File: src/rtl/smachine_pkg.sv
// Shared S-Machine definitions: memory-access FSM states, bus widths and
// the memory-map addresses used by the data-memory controller.
package smachine_pkg;

  localparam int ADDR_W      = 9;
  localparam int DATA_W      = 16;

  localparam int LED_ADDR    = 0;
  localparam int SWITCH_ADDR = 4;

  typedef enum logic [1:0] {
    IDLE,
    SETUP,
    STROBE,
    DONE
  } state_e;

endpackage

File: src/rtl/dmem_access_ctrl_if.sv
// CPU request/response and data-memory signals of the access controller.
// The master side is the CPU + memory environment; the slave side is the controller.
interface dmem_access_ctrl_if #(
  parameter int ADDR_W = smachine_pkg::ADDR_W,
  parameter int DATA_W = smachine_pkg::DATA_W
);

  logic              req;
  logic              we;
  logic [ADDR_W-1:0] cpu_addr;
  logic [DATA_W-1:0] cpu_wdata;
  logic              ready;
  logic              busy;
  logic [DATA_W-1:0] cpu_rdata;
  logic [ADDR_W-1:0] mem_addr;
  logic [DATA_W-1:0] mem_wdata;
  logic              mem_rw;
  logic [DATA_W-1:0] mem_rdata;

  modport master (
    output req, we, cpu_addr, cpu_wdata, mem_rdata,
    input  ready, busy, cpu_rdata, mem_addr, mem_wdata, mem_rw
  );

  modport slave (
    input  req, we, cpu_addr, cpu_wdata, mem_rdata,
    output ready, busy, cpu_rdata, mem_addr, mem_wdata, mem_rw
  );

endinterface

File: src/rtl/switch_debounce.sv
// Two-flop synchroniser followed by a stability counter; clean only follows
// the synchronised input after DEBOUNCE_CYCLES consecutive differing samples.
module switch_debounce #(
  parameter int DEBOUNCE_CYCLES = 4
) (
  input  logic clk,
  input  logic rst,
  input  logic raw,
  output logic clean
);

  localparam logic [7:0] LIMIT = 8'(DEBOUNCE_CYCLES - 1);

  logic       meta_q, sync_q, clean_q;
  logic       clean_d;
  logic [7:0] cnt_q, cnt_d;

  // The counter tops out at LIMIT and clears there, so it can never wrap.
  always_comb begin
    clean_d = clean_q;
    cnt_d   = 8'd0;
    if (sync_q != clean_q) begin
      if (cnt_q >= LIMIT) begin
        clean_d = sync_q;
      end else begin
        cnt_d = cnt_q + 8'd1;
      end
    end
  end

  always_ff @(posedge clk or posedge rst) begin
    if (rst) begin
      meta_q  <= 1'b0;
      sync_q  <= 1'b0;
      clean_q <= 1'b0;
      cnt_q   <= 8'd0;
    end else begin
      meta_q  <= raw;
      sync_q  <= meta_q;
      clean_q <= clean_d;
      cnt_q   <= cnt_d;
    end
  end

  assign clean = clean_q;

endmodule

File: src/rtl/dmem_access_ctrl.sv
// Turns a one-cycle CPU load/store request into a glitch-free memory
// transaction (address, then strobe, then result) and debounces the switch.
module dmem_access_ctrl #(
  parameter int ADDR_W          = smachine_pkg::ADDR_W,
  parameter int DATA_W          = smachine_pkg::DATA_W,
  parameter int DEBOUNCE_CYCLES = 4,
  parameter int SWITCH_ADDR     = smachine_pkg::SWITCH_ADDR
) (
  input  logic               clk,
  input  logic               rst,
  dmem_access_ctrl_if.slave  bus,
  input  logic               switch_raw,
  output logic               switch_clean
);

  smachine_pkg::state_e state_q, state_d;

  logic              we_q, we_d;
  logic [ADDR_W-1:0] addr_q, addr_d;
  logic [DATA_W-1:0] wdata_q, wdata_d;
  logic [DATA_W-1:0] rdata_q, rdata_d;
  logic              rw_q, rw_d;
  logic              ready_q, ready_d;
  logic              busy_q, busy_d;

  // NOTE: every signal gets a default first so no path leaves it unassigned (no latches).
  always_comb begin
    state_d = state_q;
    we_d    = we_q;
    addr_d  = addr_q;
    wdata_d = wdata_q;
    rdata_d = rdata_q;
    rw_d    = 1'b0;
    ready_d = 1'b0;
    busy_d  = busy_q;
    unique case (state_q)
      smachine_pkg::IDLE: begin
        if (bus.req) begin
          state_d = smachine_pkg::SETUP;
          we_d    = bus.we;
          addr_d  = bus.cpu_addr;
          wdata_d = bus.cpu_wdata;
          busy_d  = 1'b1;
        end
      end
      smachine_pkg::SETUP: begin
        // Strobe rises one cycle after the address settled; the switch word is read-only.
        state_d = smachine_pkg::STROBE;
        rw_d    = we_q && (addr_q != ADDR_W'(SWITCH_ADDR));
      end
      smachine_pkg::STROBE: begin
        state_d = smachine_pkg::DONE;
        ready_d = 1'b1;
        if (!we_q) rdata_d = bus.mem_rdata;
      end
      smachine_pkg::DONE: begin
        state_d = smachine_pkg::IDLE;
        busy_d  = 1'b0;
      end
      default: begin
        state_d = smachine_pkg::IDLE;
        busy_d  = 1'b0;
      end
    endcase
  end

  // NOTE: sequential state uses non-blocking assignments so all flops update together.
  always_ff @(posedge clk or posedge rst) begin
    if (rst) begin
      state_q <= smachine_pkg::IDLE;
      we_q    <= 1'b0;
      addr_q  <= '0;
      wdata_q <= '0;
      rdata_q <= '0;
      rw_q    <= 1'b0;
      ready_q <= 1'b0;
      busy_q  <= 1'b0;
    end else begin
      state_q <= state_d;
      we_q    <= we_d;
      addr_q  <= addr_d;
      wdata_q <= wdata_d;
      rdata_q <= rdata_d;
      rw_q    <= rw_d;
      ready_q <= ready_d;
      busy_q  <= busy_d;
    end
  end

  assign bus.mem_addr  = addr_q;
  assign bus.mem_wdata = wdata_q;
  assign bus.mem_rw    = rw_q;
  assign bus.ready     = ready_q;
  assign bus.busy      = busy_q;
  assign bus.cpu_rdata = rdata_q;

  switch_debounce #(
    .DEBOUNCE_CYCLES(DEBOUNCE_CYCLES)
  ) u_switch_debounce (
    .clk  (clk),
    .rst  (rst),
    .raw  (switch_raw),
    .clean(switch_clean)
  );

endmodule
File: src/flat_wrapper.sv
// flat-port wrapper written by rule: the top's interface ports become plain ports
module dmem_access_ctrl_flat 
#(
  parameter int ADDR_W          = smachine_pkg::ADDR_W,
  parameter int DATA_W          = smachine_pkg::DATA_W,
  parameter int DEBOUNCE_CYCLES = 4,
  parameter int SWITCH_ADDR     = smachine_pkg::SWITCH_ADDR
)
  (clk, rst, switch_raw, switch_clean, bus_req, bus_we, bus_cpu_addr, bus_cpu_wdata, bus_mem_rdata, bus_ready, bus_busy, bus_cpu_rdata, bus_mem_addr, bus_mem_wdata, bus_mem_rw);
  dmem_access_ctrl_if #(.ADDR_W(ADDR_W), .DATA_W(DATA_W)) bus_i ();
  input  logic clk;
  input  logic rst;
  input  logic switch_raw;
  output logic switch_clean;
  input wire logic [$bits(bus_i.req)-1:0] bus_req;
  input wire logic [$bits(bus_i.we)-1:0] bus_we;
  input wire logic [$bits(bus_i.cpu_addr)-1:0] bus_cpu_addr;
  input wire logic [$bits(bus_i.cpu_wdata)-1:0] bus_cpu_wdata;
  input wire logic [$bits(bus_i.mem_rdata)-1:0] bus_mem_rdata;
  output wire logic [$bits(bus_i.ready)-1:0] bus_ready;
  output wire logic [$bits(bus_i.busy)-1:0] bus_busy;
  output wire logic [$bits(bus_i.cpu_rdata)-1:0] bus_cpu_rdata;
  output wire logic [$bits(bus_i.mem_addr)-1:0] bus_mem_addr;
  output wire logic [$bits(bus_i.mem_wdata)-1:0] bus_mem_wdata;
  output wire logic [$bits(bus_i.mem_rw)-1:0] bus_mem_rw;
  assign bus_i.req = bus_req;
  assign bus_i.we = bus_we;
  assign bus_i.cpu_addr = bus_cpu_addr;
  assign bus_i.cpu_wdata = bus_cpu_wdata;
  assign bus_i.mem_rdata = bus_mem_rdata;
  assign bus_ready = bus_i.ready;
  assign bus_busy = bus_i.busy;
  assign bus_cpu_rdata = bus_i.cpu_rdata;
  assign bus_mem_addr = bus_i.mem_addr;
  assign bus_mem_wdata = bus_i.mem_wdata;
  assign bus_mem_rw = bus_i.mem_rw;
  dmem_access_ctrl #(.ADDR_W(ADDR_W), .DATA_W(DATA_W), .DEBOUNCE_CYCLES(DEBOUNCE_CYCLES), .SWITCH_ADDR(SWITCH_ADDR)) u_core (.clk(clk), .rst(rst), .bus(bus_i), .switch_raw(switch_raw), .switch_clean(switch_clean));
endmodule
File: config.mk
export PLATFORM = ihp-sg13g2
export DESIGN_NAME = dmem_access_ctrl_flat
export DESIGN_NICKNAME = d
export VERILOG_FILES = /design/src/rtl/smachine_pkg.sv /design/src/rtl/dmem_access_ctrl_if.sv /design/src/rtl/switch_debounce.sv /design/src/rtl/dmem_access_ctrl.sv /design/src/flat_wrapper.sv
export SDC_FILE = /design/constraint.sdc
export NUM_CORES = 1
export LEC_CHECK = 0
export ABC_AREA = 1
export BUFFER_PORTS_ARGS = -buffer_cell sg13g2_buf_2
export CELL_PAD_IN_SITES_DETAIL_PLACEMENT = 1
export CELL_PAD_IN_SITES_GLOBAL_PLACEMENT = 2
export CORE_MARGIN = 20
export CORE_UTILIZATION = 30
export DETAILED_ROUTE_END_ITERATION = 8
export HOLD_SLACK_MARGIN = 0.08
export PLACE_DENSITY = 0.88
export RECOVER_POWER = 50
export SYNTH_ARGS = -nofsm -noshare
export SYNTH_HDL_FRONTEND = slang
export SYNTH_SLANG_ARGS = --single-unit
File: constraint.sdc
create_clock -name clk -period 1.45 [get_ports clk]
set_input_delay 0.145 -clock clk [delete_from_list [all_inputs] [get_ports clk]]
set_output_delay 0.145 -clock clk [all_outputs]
set_load 0.05 [all_outputs]
======== Word level (Yosys, flattened, before mapping) ========
Index checks and enable logic that the tools add are counted.
word-level totals
  memory bits (writable) .................. 0
  output and inout port bits .............. 45
  memories ................................ 0
  memory bits (read-only) ................. 0
  logic and storage cells ................. 36
  flip-flop bits (word level) ............. 58
  latch bits .............................. 0
operators by class
  reductions and logical operators ........ 7
  multiply operators ...................... 0
  order comparisons ....................... 1
  $add $sub $neg .......................... 1
  eq/ne operators ......................... 6
  muxes and demuxes ....................... 8
  bitwise operators ....................... 1
  divide/modulo/power cells ............... 0
  shifts and indexed selects .............. 0
operator list
  kind                 number
  $mux 8               2
  $ne 9x3->1 const B   1
  $add 8x1->8 const B  1
  $ge 8x2->1 const B   1
  $pmux 2 s4           1
  $reduce_and 2->1     4
  $eq 2x2->1 const B   2
  $mux 1               3
  $eq 2x1->1 const B   1
  $logic_not 2->1      1
  $mux 2               1
  $ne 2x2->1 const B   1
  $pmux 1 s2           1
  $reduce_bool 2->1    1
  $logic_and 1x1->1    1
  $ne 1x1->1           1
  $not 1->1            1

======== Depth between registers and ports, before layout ========
Gate-level depths: netlist of the first run.
  depth after elaboration ................. 3
  gate-level depth with buffers ........... 6

======== Modules after synthesis ========
From an unflattened synthesis of the first run, not the netlist that was laid out.
second synthesis, totals
  cells, all modules ...................... 217
  area total of the unflattened synthesis .. 3844.7 sq um
by module, submodules not included
  module            cells each  area an instance (sq um)  seq. area each (sq um)  instances
  dmem_access_ctrl  203         3519.9                    2302.5                  1
  switch_debounce   14          324.8                     244.9                   1

======== Worst setup path after synthesis of the first run ========
Ideal clock, no wire load.
  path type ............................... reg2reg
  from .................................... reg u_core.state_q[0]
  to ...................................... reg u_core.addr_q[8], in the netlist u_core.bus.mem_addr[8]
  setup time .............................. 0.127 ns
  cell stages (with the launch flop) ...... 7
  required time ........................... 1.323 ns
  arrival ................................. 0.593 ns
  period minus slack after synthesis ...... 0.720 ns
  buffers on the path ..................... 2
  slack ................................... 0.730 ns
  cell sequence ........................... dfrbpq_1 nor2_2 nand2_1 buf_4 buf_4 nand2_1 o21ai_1
between the ends
  longest elaborated chain between the ends .. 2
RTL lines
  element                     line                    source
  from (decl)                 dmem_access_ctrl.sv:16  smachine_pkg::state_e state_q, state_d;
  from (signal assigned)      dmem_access_ctrl.sv:70  state_q <= smachine_pkg::IDLE;
  from (signal assigned)      dmem_access_ctrl.sv:79  state_q <= state_d;
  $logic_not 2->1             dmem_access_ctrl.sv:36  unique case (state_q)
  $reduce_and 2->1 (no line)  --
  to (signal assigned)        dmem_access_ctrl.sv:81  addr_q <= addr_d;
  to (decl)                   dmem_access_ctrl.sv:19  logic [ADDR_W-1:0] addr_q, addr_d;
No other way between the ends.
A chain may end at the register's enable or synchronous reset.

======== Worst setup path in the final report of the first run ========
  from .................................... reg u_core.state_q[1]
  to ...................................... reg u_core.rdata_q[5], in the netlist u_core.bus.cpu_rdata[5]
between the ends
  longest elaborated chain between the ends .. 2
RTL lines
  element                     line                    source
  $eq 2x2->1                  dmem_access_ctrl.sv:36
  $reduce_and 2->1 (no line)  --
  to (signal assigned)        dmem_access_ctrl.sv:83  rdata_q <= rdata_d;
  to (decl)                   dmem_access_ctrl.sv:21  logic [DATA_W-1:0] rdata_q, rdata_d;
No other way between the ends.

==> reports/metrics.csv, run 1 <==
metric;value;unit
syn_area;3834;um2
cp_slowest_cell;dfrbpq_1;
p_clk_share;9.4;%
hold_path_depth;3;
syn_inst;215;
port_buffers;90;
slowest_delay;210;ps
r2r_start;u_core.state_q[1]$_DFFE_PP0P_;
route.metal3.wl;3204;um
dr_wl_metal4;41;um
p_comb_share;36.9;%
vias_per_cell;5.046;
multiInputGateArea;885.4;um2
cp-start-kind;flop;
ir_drop;10.05;mV
routabilityCongestion;0.5449;
htreeDepth;3;
reg2reg_slack;420;ps
dr.pass1.iters;4;
end_kind;flop;
die_w;153.0;um
min_period;1027;ps
maxUsedRoutingLayer;Metal4;
start_util;31.01;%
fp-row-count;29;
drtAntennaViolNets;0;
clk_pin_slew;50;ps
worst_hold_startpoint;bus_cpu_wdata[4];
path_max_fanout;7;
fillers;877;
drcViolationCount;0;
maxSlewViolCount;0;
seqPwrFrac;53.6;%
final_layout_size_suffix_gt1_share;26.57;%
drtIter0Drc;40;
first_global_vias;1885;
grtUsageTotal;5.062;%
drv_fanout;0;
clock_sinks;52;
hpwl;7026;um
cts_tree;done;
pwr_density_cell;1110;nW/um2
clock_latency;230;ps
power_switching;2.040;mW
setup_viol;0;
cts_buffers;9;
num_tap_cells;0;
min_to;u_core.bus.mem_wdata[4]$_DFFE_PP0P_;
die_y;153.0;um
metal2Wirelength;5530;um
p_leak;451.0;nW
worstRegToRegCells;6;
max_freq;973.6;MHz
design_area;5144;um2
postRouteWirelength;8776;um
diodes;0;
rsz0062_at_grt;no;
postSynthAreaPerCell;17.83;um2
post_drt_wl_per_cell;25.07;um
path_class;reg2reg;
status;finished, final reports clean;
cp_common_cell;buf_1;
grt_max_degree;9;
antenna_found_initial;0;
syn_to_final_growth;34.17;%
hp-class;in2reg;
grt_overflow;0;
swShare;35.75;%
root_buffer;buf_4;
layout.nets;394;
cts_setup_buffers;0;
route.vias.total;1766;
final_common_cell;buf_2;
post_layout_nonfiller_instances;350;
worstPathArrival;1130;ps
tightest_slew;246.2;ps
place_area;4696;um2
ys_ff_latch;52;
dp_cells;317;
skew;5.483;ps
synth_cell_types;16;
crit_required;1550;ps
seq_area_frac_synth;66.45;%
period_share;70.84;%
cts_resized;0;
io_pins;91;
core_area;12370;um2
drv_cap;0;
syn_nets;261;
relSlewSlack;90.18;%
die_area;23420;um2
grt_pass1_wl;13100;um
power.internal;3.667;mW
path_cells;inv_1, nor2_2, nand2_1, buf_1, buf_1, o21ai_1;
setup_tns;0;ps
yosysWarnings;1;
final_cell_mix;buf_2 (82), inv_1 (52), dfrbpq_1 (52);
ff_latch_area;2547;um2
worstReg2RegEnd;u_core.bus.cpu_rdata[5]$_DFFE_PP0P_;
finalHoldViolCount;0;
clockBufferDepth;2;
post-route-util;41.60;%
[stage by stage]
stage	setup slack, ps	hold slack (ps)	power [mW]
global route	317.0	81.01	5.997
global placement	509.5	184.9	5.181
CTS	481.6	80.32	5.810
floorplan	187.0	177.2	4.538
finish	422.8	86.17	5.708
detailed placement	497.0	188.2	5.247
[flip-flops by register name, indices dropped and copies added, names as in the netlist]
| name | count |
|---|---|
| u_core.bus.busy | 1 |
| u_core.bus.cpu_rdata | 16 |
| u_core.bus.mem_addr | 9 |
| u_core.bus.mem_rw | 1 |
| u_core.bus.mem_wdata | 16 |
| u_core.bus.ready | 1 |
| u_core.state_q | 2 |
| u_core.u_switch_debounce.clean | 1 |
| u_core.u_switch_debounce.cnt_q | 2 |
| u_core.u_switch_debounce.meta_q | 1 |
| u_core.u_switch_debounce.sync_q | 1 |
| u_core.we_q | 1 |
[synth_stat cells]
cell	number	share of area, %
buf_4	9	3.4
mux2_1	1	0.47
inv_2	1	0.19
a21oi_1	3	0.71
nor3_1	2	0.47
nand2_2	1	0.28
o21ai_1	41	9.7
nor2_1	8	1.5
nor2b_1	2	0.47
inv_1	47	6.7
nand2_1	43	8.1
and3_1	1	0.33
nand3_1	1	0.24
dfrbpq_1	52	66
xnor2_1	1	0.38
nor2_2	2	0.57
[area by class of cell]
cell class | count | area share (%)
clock buffers | 9 | 2.540
clock inverters | 4 | 0.4233
inverters | 48 | 5.079
multi-input cells | 106 | 17.21
flip-flops and latches | 52 | 49.52
repair buffers | 131 | 25.22
[power by group through the flow]
stage          logic (mW)  clock network (mW)  registers [mW]
6_report             2.11               0.538            3.06
3_5_place_dp         2.15                   0            3.10
2_1_floorplan       0.547                   0            3.99
3_3_place_gp         2.09                   0            3.09
5_1_grt              2.27               0.614            3.12
4_1_cts              2.17               0.563            3.08
[how the worst max path moves through the flow]
stage,startpoint,cells after the start,slack [ps],endpoint
detailed placement,u_core.state_q[0]$_DFFE_PP0P_,6,500,u_core.bus.mem_addr[2]$_DFFE_PP0P_
global route,u_core.state_q[1]$_DFFE_PP0P_,6,320,u_core.bus.cpu_rdata[5]$_DFFE_PP0P_
CTS,u_core.state_q[0]$_DFFE_PP0P_,6,480,u_core.bus.mem_addr[2]$_DFFE_PP0P_
global placement,rst,4,510,u_core.bus.mem_wdata[6]$_DFFE_PP0P_
floorplan,rst,1,190,u_core.bus.busy$_DFFE_PP0P_
finish,u_core.state_q[1]$_DFFE_PP0P_,6,420,u_core.bus.cpu_rdata[5]$_DFFE_PP0P_
[cells by family after synthesis]
kind of cell | share of synthesized area (%)
compound gates | 10.41
xor+xnor | 0.3786
buf+inv | 10.27
flops | 66.45
mux | 0.4733
simple gates | 12.02
[repair_timing]
| item | 4_1_cts | 5_1_grt |
|---|---|---|
| endpoints found under the setup margin | 0 | 0 |
| hold buffers | 13 | 7 |
| hold endpoints to repair | 13 | 7 |
[routing by layer]
metal   track usage [%]  vias to the layer above
Metal1                -                      966
Metal2            14.54                      790
Metal3            6.696                       10
Metal4                0                        0
Metal5                0                        -
[worst max-delay path, delay by kind of cell, from the launching register on]
family | cells | cell delay, ps
buf+inv | 3 | 380
compound gates | 1 | 120
simple gates | 2 | 190
flops | 1 | 210
(Power assumes the default switching activity.)
==> run 2: changes to the inputs <==
- ABC_AREA: 1 -> 0
- PLACE_DENSITY: 0.88 -> 0.85
- clock period: 1.45 -> 0.85 ns (I/O delays scaled with it)
==> reports/metrics.csv, run 2 <==
metric;value;unit;change
status;finished, violations left;;was finished, final reports clean
violations;negative setup slack;;
syn_area;3665;um2;was 3834 um2
synth_simple_gate_area_share;3.119;%;was 12.02%
final_common_cell;buf_2;;unchanged
fin_ws;-45.57;ps;was 422.8 ps
die_w;150.5;um;was 153.0 um
worst-path-buf-inv;1;;was 3
synthTopCellsByArea;dfrbpq_1 (70%), mux2_1 (18%), mux2_2 (3.3%);;was dfrbpq_1 (66%), o21ai_1 (9.7%), nand2_1 (8.1%)
max_freq;1117;MHz;was 973.6 MHz
vias_per_cell;5.239;;was 5.046
hpwl;6583;um;was 7026 um
grt_overflow;0;;unchanged
worstPathArrival;1030;ps;was 1130 ps
drtIter0Drc;42;;was 40
antenna_found_initial;0;;unchanged
power;10.88;mW;was 5.708 mW
cp-start-kind;flop;;unchanged
synth_most_common_cell;dfrbpq_1;;unchanged
synthXorXnorAreaFrac;1.188;%;was 0.3786%
ir_drop;20.62;mV;was 10.05 mV
postSynthAreaPerCell;30.54;um2;was 17.83 um2
die_y;150.5;um;was 153.0 um
yosysTopAreaCell;dfrbpq_1;;unchanged
dr.pass1.iters;4;;unchanged
root_buffer;buf_4;;unchanged
core_area;11630;um2;was 12370 um2
route.vias.total;1514;;was 1766
fillers;710;;was 877
htreeDepth;3;;unchanged
cts_buffers;9;;unchanged
period_share;105.4;%;was 70.84%
crit_end;u_core.bus.cpu_rdata[11]$_DFFE_PP0P_;;was u_core.bus.cpu_rdata[5]$_DFFE_PP0P_
clock_sinks;52;;unchanged
diodes;0;;unchanged
whs;134.4;ps;was 86.17 ps
synth_common_cells;dfrbpq_1 (52), mux2_1 (37), mux2_2 (6), nor2_1 (4);;was dfrbpq_1 (52), inv_1 (47), nand2_1 (43), o21ai_1 (41), buf_4 (9)
yosysWarnings;1;;unchanged
setup_viol;20;;was 0
synthMuxAreaShare;21.58;%;was 0.4733%
io_pins;91;;unchanged
dpl_worst_slack;-55.32;ps;was 497.0 ps
seq_area_frac_synth;69.50;%;was 66.45%
min_period;895.6;ps;was 1027 ps
synth-compound-area-share;0.5941;%;was 10.41%
die_area;22660;um2;was 23420 um2
grt_pass1_wl;13520;um;was 13100 um
path_depth;4;;was 6
p_leak;409.0;nW;was 451.0 nW
synth_comb_area_leader;multiplexers;;was simple AND/OR/NAND/NOR gates
critPathLaunch;u_core.state_q[1]$_DFFE_PP0P_;;unchanged
crit_family;simple AND/OR/NAND/NOR gates;;was buffers and inverters
design_area;5570;um2;was 5144 um2
finalHoldViolCount;0;;unchanged
port_buffers;90;;unchanged
slowest_delay;200;ps;was 210 ps
clock_latency;240;ps;was 230 ps
synth_cell_types;18;;was 16
ys_ff_latch;52;;unchanged
syn_nets;166;;was 261
cp_slowest_cell;dfrbpq_2;;was dfrbpq_1
postRouteWirelength;9555;um;was 8776 um
post_drt_wl_per_cell;33.06;um;was 25.07 um
r2r_start;u_core.state_q[1]$_DFFE_PP0P_;;unchanged
crit_required;980;ps;was 1550 ps
layout.nets;330;;was 394
multiInputGateArea;981.6;um2;was 885.4 um2
path_class;reg2reg;;unchanged
tightest_slew;223.2;ps;was 246.2 ps
clk_pin_slew;60;ps;was 50 ps
cts_tree;done;;unchanged
start_util;31.50;%;was 31.01%
relSlewSlack;91.10;%;was 90.18%
final_cell_mix;buf_2 (93), dfrbpq_1 (50), dlygate4sd3_1 (44);;was buf_2 (82), inv_1 (52), dfrbpq_1 (52)
grtUsageTotal;5.801;%;was 5.062%
cp_common_cell;nor2b_2;;was buf_1
num_tap_cells;0;;unchanged
grt_max_degree;9;;unchanged
hp-class;in2async;;was in2reg
drv_fanout;0;;unchanged
end_kind;flop;;unchanged
syn_to_final_growth;51.98;%;was 34.17%
worstReg2RegEnd;u_core.bus.cpu_rdata[11]$_DFFE_PP0P_;;was u_core.bus.cpu_rdata[5]$_DFFE_PP0P_
syn_inst;120;;was 215
rsz0062_at_grt;yes;;was no
reg2reg_slack;-50;ps;was 420 ps
netlist.area_leader.share;69.50;%;was 66.45%
routabilityCongestion;0.5969;;was 0.5449
ff_latch_area;2551;um2;was 2547 um2
final_layout_size_suffix_gt1_share;41.18;%;was 26.57%
pwr_density_cell;1953;nW/um2;was 1110 nW/um2
first_global_vias;1687;;was 1885
fp-row-count;28;;was 29
ys.flop_type;dfrbpq_1;;unchanged
drv_cap;0;;unchanged
drcViolationCount;0;;unchanged
maxSlewViolCount;0;;unchanged
place_area;4654;um2;was 4696 um2
clockBufferDepth;2;;unchanged
drtAntennaViolNets;0;;unchanged
worstRegToRegCells;4;;was 6
path_cells;nor2b_2, nor2b_2, buf_2, mux2_2;;was inv_1, nor2_2, nand2_1, buf_1, buf_1, o21ai_1
skew;10.10;ps;was 5.483 ps
path_max_fanout;5;;was 7
run 2: changes by cell type after synthesis, sizes merged, moves of 2 or more:
cell,change
a21oi,-2
buf,-4
inv,-45
mux2,+42
nand2,-42
nor2,-6
o21ai,-41
run 2: repair_timing:
item	4_1_cts	5_1_grt
gates resized for setup	6	1
endpoints found under the hold margin	44	0
endpoints found under the setup margin	40	41
hold buffers	44	0
setup buffers	2	2
run 2: cell families after synthesis:
family	count (synthesis)
flip-flops	52
multiplexers	43
AND/OR/NAND/NOR	12
buffers and inverters	8
XOR/XNOR	3
AO/OA/AOI/OAI	2
run 2: worst min-delay path by stage:
stage	end	slack, ps	startpoint	depth (start not counted)
floorplan	u_core.u_switch_debounce.meta_q$_DFF_PP0_	120	switch_raw	0
global placement	u_core.u_switch_debounce.meta_q$_DFF_PP0_	180	switch_raw	1
detailed placement	u_core.u_switch_debounce.meta_q$_DFF_PP0_	180	switch_raw	1
CTS	u_core.bus.cpu_rdata[4]$_DFFE_PP0P_	110	rst	2
global route	u_core.bus.cpu_rdata[4]$_DFFE_PP0P_	130	rst	2
finish	u_core.bus.cpu_rdata[4]$_DFFE_PP0P_	130	rst	2
run 2: layout make-up:
cell class	instances	area share (%)
timing repair buffer	158	33.16
multi-input combinational	60	17.62
clock buffer	12	2.736
inverter	3	0.2932
clock inverter	4	0.3909
sequential	52	45.80
run 2: per-layer routing:
metal	wire length [um]	part of all wire, %	up-vias	global-route usage, %
Metal3	4409	46	8	8.836
Metal5	0	0	-	0
Metal2	5111	53	708	15.11
Metal1	-	-	798	-
Metal4	34	0.36	0	0
run 2: metrics by stage:
step / cells / utilization (%) / setup TNS (ps)
after floorplan: 120 / - / 0
after global placement: 225 / 40.00 / -391.7
after detailed placement: 225 / 40.00 / -771.9
after CTS: 287 / 48.38 / -791.0
after global routing: 289 / 47.88 / -2153
final: 289 / 47.88 / -376.0
run 2: report_power, final:
part	switching, mW	internal (mW)	total (mW)
sequential	0.464	4.92	5.39
combinational	2.63	1.86	4.49
clock	0.556	0.444	1.00
total	3.65	7.23	10.9
==> run 3: changes to the inputs <==
==> constraint.sdc (replaced) <==
create_clock -name clk -period 0.85 [get_ports clk]
set_input_delay 0.1275 -clock clk [delete_from_list [all_inputs] [get_ports clk]]
set_output_delay 0.1275 -clock clk [all_outputs]
set_load 0.05 [all_outputs]
==> reports/metrics.csv, run 3 (synthesis gave the netlist of run 2 again) <==
metric;value;unit;change
fp-row-count;28;;unchanged
setup_viol;40;;was 20
finalHoldViolCount;0;;unchanged
max_freq;1085;MHz;was 1117 MHz
ir_drop;20.88;mV;was 20.62 mV
drcViolationCount;0;;unchanged
num_tap_cells;0;;unchanged
fillers;725;;was 710
path_class;reg2reg;;unchanged
min_period;922.1;ps;was 895.6 ps
post-route-util;47.47;%;was 47.88%
diodes;0;;unchanged
die_y;150.5;um;unchanged
start_util;31.50;%;unchanged
final_common_cell;buf_2;;unchanged
core_area;11630;um2;unchanged
maxSlewViolCount;0;;unchanged
fin_ws;-72.07;ps;was -45.57 ps
post_drt_wl_per_cell;31.95;um;was 33.06 um
antenna_found_initial;0;;unchanged
clk_pin_slew;50;ps;was 60 ps
dr_wl_metal4;46;um;was 34 um
clock_latency;230;ps;was 240 ps
postRouteWirelength;9233;um;was 9555 um
tightest_slew;229.9;ps;was 223.2 ps
worstPathArrival;1040;ps;was 1030 ps
hp-class;in2reg;;was in2async
cts_tree;done;;unchanged
final_cell_mix;buf_2 (92), dfrbpq_1 (51), dlygate4sd3_1 (43);;was buf_2 (93), dfrbpq_1 (50), dlygate4sd3_1 (44)
grt_overflow;0;;unchanged
worstRegToRegCells;4;;unchanged
skew;4.748;ps;was 10.10 ps
syn_to_final_growth;50.69;%;was 51.98%
vias_per_cell;5.121;;was 5.239
root_buffer;buf_4;;unchanged
hold_path_depth;4;;
drtIter0Drc;50;;was 42
die_w;150.5;um;unchanged
grt_pass1_wl;12860;um;was 13520 um
violations;negative setup slack;;unchanged
die_area;22660;um2;unchanged
port_buffers;90;;unchanged
final_layout_size_suffix_gt1_share;40.48;%;was 41.18%
multiInputGateArea;981.6;um2;unchanged
end_kind;flop;;unchanged
status;finished, violations left;;unchanged
cts_buffers;9;;unchanged
ff_latch_area;2549;um2;was 2551 um2
metal2Wirelength;4779;um;was 5111 um
setup_tns;-1383;ps;was -376.0 ps
dr.pass1.iters;4;;unchanged
drv_cap;0;;unchanged
pwr_density_cell;1950;nW/um2;was 1953 nW/um2
routabilityCongestion;0.5998;;was 0.5969
route.metal3.wl;4407;um;was 4409 um
grt_max_degree;9;;unchanged
grtUsageTotal;5.409;%;was 5.801%
route.vias.total;1480;;was 1514
relSlewSlack;90.83;%;was 91.10%
rsz0062_at_grt;yes;;unchanged
io_pins;91;;unchanged
cp-start-kind;flop;;unchanged
drv_fanout;0;;unchanged
drtAntennaViolNets;0;;unchanged
htreeDepth;3;;unchanged
period_share;108.5;%;was 105.4%
p_leak;406.7;nW;was 409.0 nW
first_global_vias;1694;;was 1687
hpwl;6329;um;was 6583 um
crit_required;970;ps;was 980 ps
layout.nets;330;;unchanged
clock_sinks;52;;unchanged
path_max_fanout;5;;unchanged
clockBufferDepth;2;;unchanged
==> run 3: metal layers <==
| metal | up-vias | global-route usage (%) | share of wire [%] |
|---|---|---|---|
| Metal5 | - | 0 | 0 |
| Metal4 | 0 | 0 | 0.50 |
| Metal3 | 6 | 9.042 | 48 |
| Metal2 | 675 | 13.04 | 52 |
| Metal1 | 799 | - | - |
==> run 3: path summary, 6_finish.rpt <==
check / slack, ps / startpoint / end
max reg2reg: -70 / u_core.state_q[1]$_DFFE_PP0P_ / u_core.bus.cpu_rdata[14]$_DFFE_PP0P_
min in group asynchronous: 160 / rst / u_core.bus.cpu_rdata[5]$_DFFE_PP0P_
max: -70 / u_core.state_q[1]$_DFFE_PP0P_ / u_core.bus.cpu_rdata[14]$_DFFE_PP0P_
max in group asynchronous: 160 / rst / u_core.bus.mem_wdata[14]$_DFFE_PP0P_
min reg2reg: 200 / u_core.u_switch_debounce.meta_q$_DFF_PP0_ / u_core.u_switch_debounce.sync_q$_DFF_PP0_
min: 150 / bus_req / u_core.state_q[0]$_DFFE_PP0P_
==> run 3: worst max-delay path, cell delays in order, from the launching register on <==
cell      delay (ps)
dfrbpq_2         200
nor2b_2          100
nor2b_2          180
buf_1            140
mux2_2           190
==> run 3: timing repair <==
item | in CTS | in global routing
setup endpoints to repair | 40 | 40
hold buffers | 34 | 9
setup buffers | 1 | 1
endpoints found under the hold margin | 34 | 9
gates resized for setup | 2 | 1
pin swaps | 0 | 0
==> run 3: through the flow <==
step           power (mW)  std cells  cell area (um2)  setup slack, ps  hold slack [ps]
2_1_floorplan       8.376        120             3669            5.564            159.7
3_3_place_gp        9.575        228             4668           -40.69            184.8
3_5_place_dp        9.634        228             4668           -84.46            187.1
4_1_cts             10.77        279             5425           -78.14            80.03
5_1_grt             11.20        289             5523           -122.0            148.7
6_report            10.77        289             5523           -72.07            153.6
==> run 3: cell type report <==
cell class	instances	share of cell area [%]
clock buffer	12	2.760
multi-input combinational	60	17.77
clock inverter	4	0.3942
sequential	52	46.16
inverter	3	0.2957
timing repair buffer	158	32.62
==> run 3: where the power goes <==
| part | internal (mW) | total, mW | switching [mW] |
|---|---|---|---|
| clock | 0.444 | 0.979 | 0.535 |
| combinational | 1.81 | 4.41 | 2.60 |
| sequential | 4.92 | 5.38 | 0.460 |
| total | 7.18 | 10.8 | 3.59 |
